===== config.mk =====
export PLATFORM = ihp-sg13g2
export DESIGN_NAME = cache_access_arbiter
export DESIGN_NICKNAME = d
export VERILOG_FILES = /design/src/rtl/cache_access_arbiter.sv
export SDC_FILE = /design/constraint.sdc
export NUM_CORES = 1
export LEC_CHECK = 0
export BUFFER_PORTS_ARGS = -buffer_cell sg13g2_buf_2
export CORE_ASPECT_RATIO = 1.4
export CORE_MARGIN = 20
export CORE_UTILIZATION = 35
export DETAILED_ROUTE_END_ITERATION = 16
export PLACE_DENSITY = 0.7
export REMOVE_ABC_BUFFERS = 1
export SKIP_LAST_GASP = 1
export SLEW_MARGIN = 40
export SYNTH_ARGS = -nofsm -noshare
export SYNTH_HDL_FRONTEND = slang
export SYNTH_SLANG_ARGS = --single-unit

===== constraint.sdc =====
create_clock -name clk -period 1.82 [get_ports clk]
set_clock_uncertainty 0.1 [all_clocks]
set_input_delay 0.182 -clock clk [delete_from_list [all_inputs] [get_ports clk]]
set_output_delay 0.182 -clock clk [all_outputs]
set_load 0.03 [all_outputs]

===== src/rtl/cache_access_arbiter.sv =====
// Arbitrates two requesters onto one direct-mapped cache: lookup, miss fill,
// line write and response, with saturating hit/access statistics.
module cache_access_arbiter #(
  parameter int unsigned ADDR_W = 15,
  parameter int unsigned CNT_W  = 16
) (
  input  logic              clk,
  input  logic              rst,
  input  logic              req0,
  input  logic [ADDR_W-1:0] addr0,
  input  logic              req1,
  input  logic [ADDR_W-1:0] addr1,
  output logic              gnt0,
  output logic              gnt1,
  output logic              done0,
  output logic              done1,
  output logic [ADDR_W-1:0] cacheAddr,
  input  logic              hit,
  output logic              memRd,
  input  logic              memAck,
  output logic              wrEn,
  input  logic              clrStats,
  output logic [CNT_W-1:0]  hitNum,
  output logic [CNT_W-1:0]  accessNum
);

  typedef enum logic [2:0] {
    S_IDLE,
    S_LOOKUP,
    S_FILL,
    S_WRITE,
    S_RESP
  } state_t;

  localparam logic [CNT_W-1:0] CNT_MAX = '1;

  state_t              r_state;
  logic                r_owner;
  logic                r_last;
  logic [ADDR_W-1:0]   r_cache_addr;
  logic                r_gnt0;
  logic                r_gnt1;
  logic                r_done0;
  logic                r_done1;
  logic                r_mem_rd;
  logic                r_wr_en;
  logic [CNT_W-1:0]    r_hit_num;
  logic [CNT_W-1:0]    r_access_num;

  logic                w_any_req;
  logic                w_pick;
  logic                w_lookup;

  // Port 1 wins when alone, or on a tie when port 0 was served last.
  assign w_any_req = req0 | req1;
  assign w_pick    = req1 & (~req0 | ~r_last);
  assign w_lookup  = (r_state == S_LOOKUP);

  // Sequencer; every output is registered alongside the state it belongs to.
  always_ff @(posedge clk or negedge rst) begin
    if (!rst) begin
      r_state      <= S_IDLE;
      r_owner      <= 1'b0;
      r_last       <= 1'b1;
      r_cache_addr <= '0;
      r_gnt0       <= 1'b0;
      r_gnt1       <= 1'b0;
      r_done0      <= 1'b0;
      r_done1      <= 1'b0;
      r_mem_rd     <= 1'b0;
      r_wr_en      <= 1'b0;
    end else begin
      r_gnt0   <= 1'b0;
      r_gnt1   <= 1'b0;
      r_done0  <= 1'b0;
      r_done1  <= 1'b0;
      r_mem_rd <= 1'b0;
      r_wr_en  <= 1'b0;
      case (r_state)
        S_IDLE: begin
          if (w_any_req) begin
            r_owner      <= w_pick;
            r_cache_addr <= w_pick ? addr1 : addr0;
            r_gnt0       <= ~w_pick;
            r_gnt1       <= w_pick;
            r_state      <= S_LOOKUP;
          end
        end
        S_LOOKUP: begin
          if (hit) begin
            r_done0 <= ~r_owner;
            r_done1 <= r_owner;
            r_state <= S_RESP;
          end else begin
            r_mem_rd <= 1'b1;
            r_state  <= S_FILL;
          end
        end
        S_FILL: begin
          if (memAck) begin
            r_wr_en <= 1'b1;
            r_state <= S_WRITE;
          end else begin
            r_mem_rd <= 1'b1;
          end
        end
        S_WRITE: begin
          r_done0 <= ~r_owner;
          r_done1 <= r_owner;
          r_state <= S_RESP;
        end
        S_RESP: begin
          r_last  <= r_owner;
          r_state <= S_IDLE;
        end
        default: r_state <= S_IDLE;
      endcase
    end
  end

  // Saturating statistics; a clear beats a coincident increment.
  always_ff @(posedge clk or negedge rst) begin
    if (!rst) begin
      r_hit_num    <= '0;
      r_access_num <= '0;
    end else if (clrStats) begin
      r_hit_num    <= '0;
      r_access_num <= '0;
    end else if (w_lookup) begin
      if (r_access_num != CNT_MAX) begin
        r_access_num <= r_access_num + CNT_W'(1);
      end
      if (hit && (r_hit_num != CNT_MAX)) begin
        r_hit_num <= r_hit_num + CNT_W'(1);
      end
    end
  end

  assign gnt0      = r_gnt0;
  assign gnt1      = r_gnt1;
  assign done0     = r_done0;
  assign done1     = r_done1;
  assign cacheAddr = r_cache_addr;
  assign memRd     = r_mem_rd;
  assign wrEn      = r_wr_en;
  assign hitNum    = r_hit_num;
  assign accessNum = r_access_num;

endmodule


==> impl_metrics.yaml, run 1 <==
status:
  status: "finished, violations left"
  failed_checks: "max-fanout violations"
synth:
  synth_most_common_cell: "dfrbpq_1"
  yosys_warnings: 1
  synth_cells: 277
  synth_area_per_cell_um2: 18.2
  ys.flop_type: "dfrbpq_1"
  syn_area_um2: 5030
  yosysTopAreaCell: "dfrbpq_1"
  synth_top_cell_area_share_pct: 56.4
  yosysUniqueCellTypes: 25
  ys_seq_area_share_pct: 56.4
  yosys-top-cells-count: "dfrbpq_1 (58), nor2_1 (27), nand2_1 (26), mux2_1 (22), inv_1 (19)"
  netlist_top_cells_area: "dfrbpq_1 (56%), mux2_1 (7.9%), xnor2_1 (4.6%)"
  synth-seq-cells: 58
floorplan:
  dieWidth_um: 141
  rows: 36
  die_h_um: 182
  initial_core_util_pct: 36.7
  taps: 0
  io_pins: 90
  core_um2: 13700
  dieArea_um2: 25700
timing:
  final_hold_viol_count: 0
  fmax_ghz: 0.616
  slew_viol_final: 0
  min_period_over_period_pct: 89.2
  max-slew-margin-rel_pct: 80.2
  timing.setup.tns_ns: 0
  finalCriticalPeriod_ns: 1.62
  whs_ns: 0.0185
  worstMarginPinSlew_ns: 0.498
  setup_viol: 0
  drv_fanout: 1
  rsz0062_at_grt: "false"
clock_network:
  clockBufferDepth: 2
  post_cts_resized: 0
  path_clk_slew_ns: 0.03
  cts_tree: "built"
  cts_buffers: 17
  ctsHoldBuffers: 17
  clk_latency_ns: 0.33
  cts_setup_buffers: 0
  cts_max_level: 4
  clock_sinks: 58
  clockRootBuffer: "buf_4"
power:
  p_leak_nw: 482
  pwr-share-clk_pct: 24.4
  combPwrFrac_pct: 23.3
  p_int_mw: 3.26
  power_density_nw_per_um2: 644
  swShare_pct: 23.4
  power_switching_mw: 0.996
  vdd_drop_max_v: 0.00398
  pwr-share-seq_pct: 52.3
flow_run:
  drv_cap: 0
global_route:
  grt_pass1_vias: 2478
  grt_pass1_wl_mm: 16.9
  grt_max_degree: 17
  grt_antenna_before_repair: 0
  grtUsageTotal_pct: 6.01
  grt_overflow: 0
critical_path:
  critPathRequiredTime_ns: 1.93
  reg2regPathDepth: 6
  worstPathMaxFanout: 8
  rrSetupSlack_ns: 0.20
  cp.arrival_ns: 1.74
  cp-end-kind: "register"
  startpoint_type: "register"
  worstSetupPathType: "register to register"
routing:
  routed_wl_mm: 10.6
  drc: 0
  metal2_length_mm: 6.02
  wl_per_cell_um: 25.6
  initialDrtViolationCount: 132
  ant_nets: 0
  firstDrtPassIters: 4
  num_vias: 2399
  wl_metal4_um: 128
  metal3_length_mm: 4.47
  vias_per_cell: 5.78
hold_path:
  holdCritPathClass: "input port to register"
  hold_depth: 4
place:
  place_congestion: 0.575
  port_buffers: 89
  place_hpwl_mm: 8.33
finish:
  antenna_cells: 0
  drive_above_1_share_pct: 25.8
  area_growth_pct: 31.1
  finalNetCount: 448
==> area by class of cell <==
type | count | area (um2)
Inverter | 19 | 103
Clock buffer | 17 | 392
Fill cell | 825 | 7110
Clock inverter | 6 | 32.7
Timing Repair Buffer | 126 | 1230
Multi-Input combinational cell | 189 | 2000
Sequential cell | 58 | 2840
==> through the flow <==
stage	instances	worst slack [ns]	cell area [um2]	power [mW]	utilization [%]
after floorplan	266	0.393	4950	2.76	-
after global placement	375	0.347	5900	3.09	43.0
after detailed placement	375	0.302	5900	3.11	43.0
after CTS	415	0.163	6600	4.29	48.1
after global routing	415	0.0443	6600	4.45	48.1
final	415	0.197	6600	4.25	48.1
==> sequential cells by signal, summed over array words and instances, names as in the netlist <==
name,flops
cacheAddr,15
done0,1
accessNum,16
done1,1
memRd,1
gnt0,1
r_last,1
wrEn,1
hitNum,16
gnt1,1
r_state,3
r_owner,1
==> layout by cell type (no fill, tap or decap), types with 16 or more instances in the layout <==
cell type	count
dlygate4sd3_1	17
nor2_1	27
nand2_1	26
buf_8	16
dfrbpq_1	58
xnor2_1	16
buf_1	20
mux2_1	22
inv_1	25
buf_2	89
==> critical path: stages (launching register included) <==
cell and delay [ns]:
dfrbpq_1 0.22, nor3_1 0.18, o21ai_1 0.16, nor2b_1 0.30, nand2_1 0.12, nand2_1 0.05
dlygate4sd3_1 0.37
==> metal layers <==
| metal | GRT usage (%) | part of all wire, % |
|---|---|---|
| Metal3 | 9.07 | 42 |
| Metal2 | 15.7 | 57 |
| Metal5 | 0 | 0.038 |
| Metal4 | 0 | 1.2 |
==> power groups by stage <==
stage / combinational (mW) / clock, mW / sequential (mW)
2_1_floorplan: 0.334 / 0 / 2.43
3_3_place_gp: 0.851 / 0 / 2.24
3_5_place_dp: 0.868 / 0 / 2.24
4_1_cts: 1.00 / 1.06 / 2.23
5_1_grt: 1.07 / 1.13 / 2.25
6_report: 0.991 / 1.04 / 2.23
==> logic make-up (layout without fill, tap and decap cells) <==
family,after synthesis,count (layout),synth area share [%]
AO/OA/AOI/OAI,26,26,5.08
AND/OR/NAND/NOR,125,125,22.2
XOR/XNOR,16,16,4.61
multiplexers,22,22,7.93
buffers and inverters,30,168,3.78
flip-flops,58,58,56.4
==> path summary, 6_finish.rpt <==
| check | from | to |
|---|---|---|
| max reg2reg | r_state[2] | cacheAddr[3] |
| max in group asynchronous | rst | hitNum[13] |
| min in group asynchronous | rst | cacheAddr[7] |
| min | hit | r_state[1] |
| min reg2reg | r_owner | done1 |
| max | r_state[2] | cacheAddr[3] |
Note: power is estimated with default switching activity, not from simulation.
==> run 2, diff against run 1 <==
CAP_MARGIN = 30   (was unset)
CTS_CLUSTER_DIAMETER = 100   (was unset)
MAX_ROUTING_LAYER = Metal4   (was unset)
==> impl_metrics.yaml, run 2 (synthesis results as in run 1) <==
status:
  status: "finished, violations left"
  failed_checks: "max-fanout violations"
finish:
  seqCellArea_um2: 2840
  multi_input_area_um2: 2000
  final_util_pct: 48.1
  instances_no_fill: 415
  design_area_um2: 6600
  antenna_cells: 0
  fill_cells: 825
  area_growth_pct: 31.1
  layout_common_cells: "buf_2 (89), dfrbpq_1 (58), nor2_1 (27), nand2_1 (26), inv_1 (25)"
  finalNetCount: 448
  drive_above_1_share_pct: 25.8
  final_common_cell: "buf_2"
routing:
  metal2_length_mm: 6.00
  ant_nets: 0
  wl_metal4_um: 141
  firstDrtPassIters: 4
  routed_wl_mm: 10.7
  wl_per_cell_um: 25.7
  drc: 0
  initialDrtViolationCount: 122
  vias_per_cell: 5.73
  num_vias: 2377
  metal3_length_mm: 4.51
critical_path:
  slowest_stage: "dlygate4sd3_1"
  critPathRequiredTime_ns: 1.93
  startpoint_type: "register"
  worstSetupPathType: "register to register"
  cp-end-kind: "register"
  reg2regPathDepth: 6
  cp_cell_sequence: "nor3_1 > o21ai_1 > nor2b_1 > nand2_1 > nand2_1 > dlygate4sd3_1"
  crit_top_cell: "nand2_1"
  cp_slowest_stage_delay_ns: 0.37
  cp.arrival_ns: 1.73
  worstPathMaxFanout: 8
floorplan:
  initial_core_util_pct: 36.7
  dieWidth_um: 141
  dieArea_um2: 25700
  rows: 36
  taps: 0
  core_um2: 13700
  die_h_um: 182
  io_pins: 90
clock_network:
  clk_latency_ns: 0.33
  cts_tree: "built"
  clock_sinks: 58
  post_cts_resized: 0
  clockRootBuffer: "buf_4"
  cts_buffers: 17
  clockBufferDepth: 2
  path_clk_slew_ns: 0.03
  cts_max_level: 4
power:
  power_density_nw_per_um2: 644
  vdd_drop_max_v: 0.00397
  post-layout-total-power_mw: 4.25
  p_leak_nw: 482
hold_path:
  hold_depth: 4
  holdCritPathClass: "input port to register"
global_route:
  grtUsageTotal_pct: 8.32
  grt_pass1_vias: 2500
  grt_antenna_before_repair: 0
  grt_max_degree: 17
  grt_pass1_wl_mm: 16.9
  grt_overflow: 0
timing:
  min_period_over_period_pct: 88.9
  whs_ns: 0.0245
  max-slew-margin-rel_pct: 80.2
  finalCriticalPeriod_ns: 1.62
  fmax_ghz: 0.618
  drv_fanout: 1
  slew_viol_final: 0
  worstMarginPinSlew_ns: 0.498
  timing.final.ws_setup_ns: 0.201
  rsz0062_at_grt: "false"
  timing.setup.tns_ns: 0
  setup_viol: 0
  final_hold_viol_count: 0
place:
  port_buffers: 89
  placed_area_um2: 5900
  place_congestion: 0.718
  place_hpwl_mm: 8.33
  dp_cells: 375
  dp_worst_setup_slack_ns: 0.302
flow_run:
  drv_cap: 0
run 2: cell counts in the layout (fill, tap and decap cells not counted):
No cell type changed its count.
run 2: layout make-up:
cell class	instances	area share (%)
clock inverters	6	0.495
clock buffers	17	5.94
inverters	19	1.57
multi-input cells	189	30.3
repair buffers	126	18.6
flip-flops and latches	58	43.0
run 2: path summary, 6_finish.rpt:
path                       startpoint           end  slack (ns)
setup / recovery           r_state[2]  cacheAddr[3]        0.20
hold / removal                    hit    r_state[1]        0.02
setup reg to reg           r_state[2]  cacheAddr[3]        0.20
hold reg to reg               r_owner         done1        0.19
max in group asynchronous         rst    hitNum[13]        0.71
min in group asynchronous         rst  cacheAddr[7]        0.36
run 2: critical path, delay by kind of cell (launching register included):
kind | cells | cell delay, ns
buf+inv | 1 | 0.37
simple gates | 4 | 0.65
compound gates | 1 | 0.16
flops | 1 | 0.22
run 2: power by group:
part	switching, mW	total (mW)	internal (mW)
clock network	0.364	1.04	0.670
registers	0.111	2.23	2.12
logic	0.520	0.992	0.471
total	0.996	4.25	3.26
run 2: what timing repair did:
action	CTS	global route
hold buffers	17	0
setup buffers	0	0
endpoints found under the hold margin	17	0
run 2: per-layer routing:
layer	vias up	part of all wire [%]	GRT usage, %
Metal5	-	0	-
Metal3	34	42	9.07
Metal1	1283	-	-
Metal4	0	1.3	0
Metal2	1060	56	15.7
==> run 3, diff against run 2 <==
--- a/config.mk
+++ b/config.mk
@@ -10,3 +10,3 @@
 export CORE_ASPECT_RATIO = 1.4
-export CORE_MARGIN = 20
+export CORE_MARGIN = 24
 export CORE_UTILIZATION = 35
==> constraint.sdc (replaced) <==
create_clock -name clk -period 1.82 [get_ports clk]
set_clock_uncertainty 0.1 [all_clocks]
set_input_delay 0.091 -clock clk [delete_from_list [all_inputs] [get_ports clk]]
set_output_delay 0.091 -clock clk [all_outputs]
set_load 0.03 [all_outputs]
==> impl_metrics.yaml, run 3 (synthesis results as in run 1) <==
critical_path:
  startpoint_type: "register"
  critPathRequiredTime_ns: 1.94
  crit_buf_inv: 1
  slowest_stage: "dlygate4sd3_1"
  worstPathMaxFanout: 8
  path_delay_family: "simple AND/OR/NAND/NOR gates"
  cp_slowest_stage_delay_ns: 0.36
  cp-end-kind: "register"
  cp.arrival_ns: 1.76
  cp_cell_sequence: "nor3_1 > o21ai_1 > nor2b_2 > nand2_1 > nand2_1 > dlygate4sd3_1"
  crit_top_cell: "nand2_1"
  worstSetupPathType: "register to register"
clock_network:
  cts_buffers: 17
  cts_setup_buffers: 0
  clockRootBuffer: "buf_4"
  clk_latency_ns: 0.33
  path_clk_slew_ns: 0.03
  cts_max_level: 4
  cts_tree: "built"
  clockBufferDepth: 2
  clock_sinks: 58
global_route:
  grt_max_degree: 17
  grtUsageTotal_pct: 7.99
  grt_pass1_wl_mm: 18.2
  grt_overflow: 0
  grt_pass1_vias: 2633
  grt_antenna_before_repair: 0
power:
  swShare_pct: 23.5
  pwr-share-clk_pct: 24.1
  pwr-share-seq_pct: 51.9
  combPwrFrac_pct: 24.1
  post-layout-total-power_mw: 4.29
  p_int_mw: 3.28
  power_switching_mw: 1.01
  vdd_drop_max_v: 0.00681
  power_density_nw_per_um2: 620
  p_leak_nw: 477
hold_path:
  holdCritPathClass: "input port to register"
timing:
  max-slew-margin-rel_pct: 82.7
  final_hold_viol_count: 0
  whs_ns: 0.0336
  timing.setup.tns_ns: 0
  setup_viol: 0
  min_period_over_period_pct: 90.6
  rsz0062_at_grt: "false"
  fmax_ghz: 0.607
  worstMarginPinSlew_ns: 0.435
  finalCriticalPeriod_ns: 1.65
  slew_viol_final: 0
  drv_fanout: 1
flow_run:
  drv_cap: 0
status:
  failed_checks: "max-fanout violations"
  status: "finished, violations left"
finish:
  fill_cells: 778
  layout_common_cells: "buf_2 (89), dfrbpq_1 (58), dlygate4sd3_1 (35), nor2_1 (27), nand2_1 (26)"
  finalNetCount: 469
  final_common_cell: "buf_2"
  antenna_cells: 0
  area_growth_pct: 37.5
  final_util_pct: 50.2
  instances_no_fill: 436
  drive_above_1_share_pct: 24.8
place:
  dp_cells: 378
  port_buffers: 89
  place_hpwl_mm: 8.73
  place_congestion: 0.684
floorplan:
  dieWidth_um: 149
  io_pins: 90
  initial_core_util_pct: 36.5
  dieArea_um2: 28400
  taps: 0
  rows: 36
  core_um2: 13800
  die_h_um: 190
routing:
  initialDrtViolationCount: 105
  ant_nets: 0
  vias_per_cell: 5.70
  wl_per_cell_um: 26.6
  routed_wl_mm: 11.6
  firstDrtPassIters: 4
  num_vias: 2485
  drc: 0
[run 3: changes by cell type in the layout (fill, tap and decap cells not counted)]
cell / delta
dlygate4sd3_1: +18
buf_1: +3
nor2b_1: -1
nor2b_2: +1
[run 3: what timing repair did]
action                                 4_1_cts  5_1_grt
endpoints found under the hold margin       30        1
setup endpoints to repair                    0        6
hold buffers                                34        1
gates resized for setup                      0        1
[run 3: through the flow]
step | cell area, um2 | worst slack (ns)
finish | 6920 | 0.172
global route | 6920 | 0.0149
CTS | 6900 | 0.0322
detailed placement | 5920 | 0.340
global placement | 5920 | 0.336
floorplan | 4950 | 0.393
[run 3: worst reg2reg max path, stage by stage (launching register included)]
cell and delay [ns]:
dfrbpq_1 0.23, nor3_1 0.23, o21ai_1 0.25, nor2b_2 0.23, nand2_1 0.10, nand2_1 0.04, dlygate4sd3_1 0.36
[run 3: worst paths after layout]
| kind | start | end | slack [ns] | depth (start not counted) |
|---|---|---|---|---|
| min in group asynchronous | rst | cacheAddr[14] | 0.26 | 2 |
| max reg2reg | r_state[2] | cacheAddr[1] | 0.17 | 6 |
| max | r_state[2] | cacheAddr[1] | 0.17 | 6 |
| min reg2reg | r_owner | done1 | 0.18 | 1 |
| max in group asynchronous | rst | hitNum[9] | 0.81 | 4 |
| min | req0 | gnt0 | 0.03 | 4 |
[run 3: final cells by class]
type	instances	area (um2)	area share, %
clock buffer	17	392	5.66
timing repair buffer	147	1550	22.3
sequential	58	2840	41.0
multi-input combinational	189	2010	29.0
clock inverter	6	32.7	0.472
inverter	19	103	1.49
[run 3: metal layers]
| layer | vias up | global-route usage [%] | wire length (um) |
|---|---|---|---|
| Metal2 | 1118 | 14.6 | 6300 |
| Metal1 | 1323 | - | - |
| Metal3 | 44 | 9.03 | 5130 |
| Metal5 | - | - | 0 |
| Metal4 | 0 | 0.0319 | 177 |
[run 3: power by group through the flow]
stage	combinational, mW	clock, mW	sequential (mW)
6_report	1.03	1.03	2.23
5_1_grt	1.12	1.13	2.25
4_1_cts	1.04	1.06	2.23
3_5_place_dp	0.887	0	2.24
3_3_place_gp	0.859	0	2.23
2_1_floorplan	0.334	0	2.43
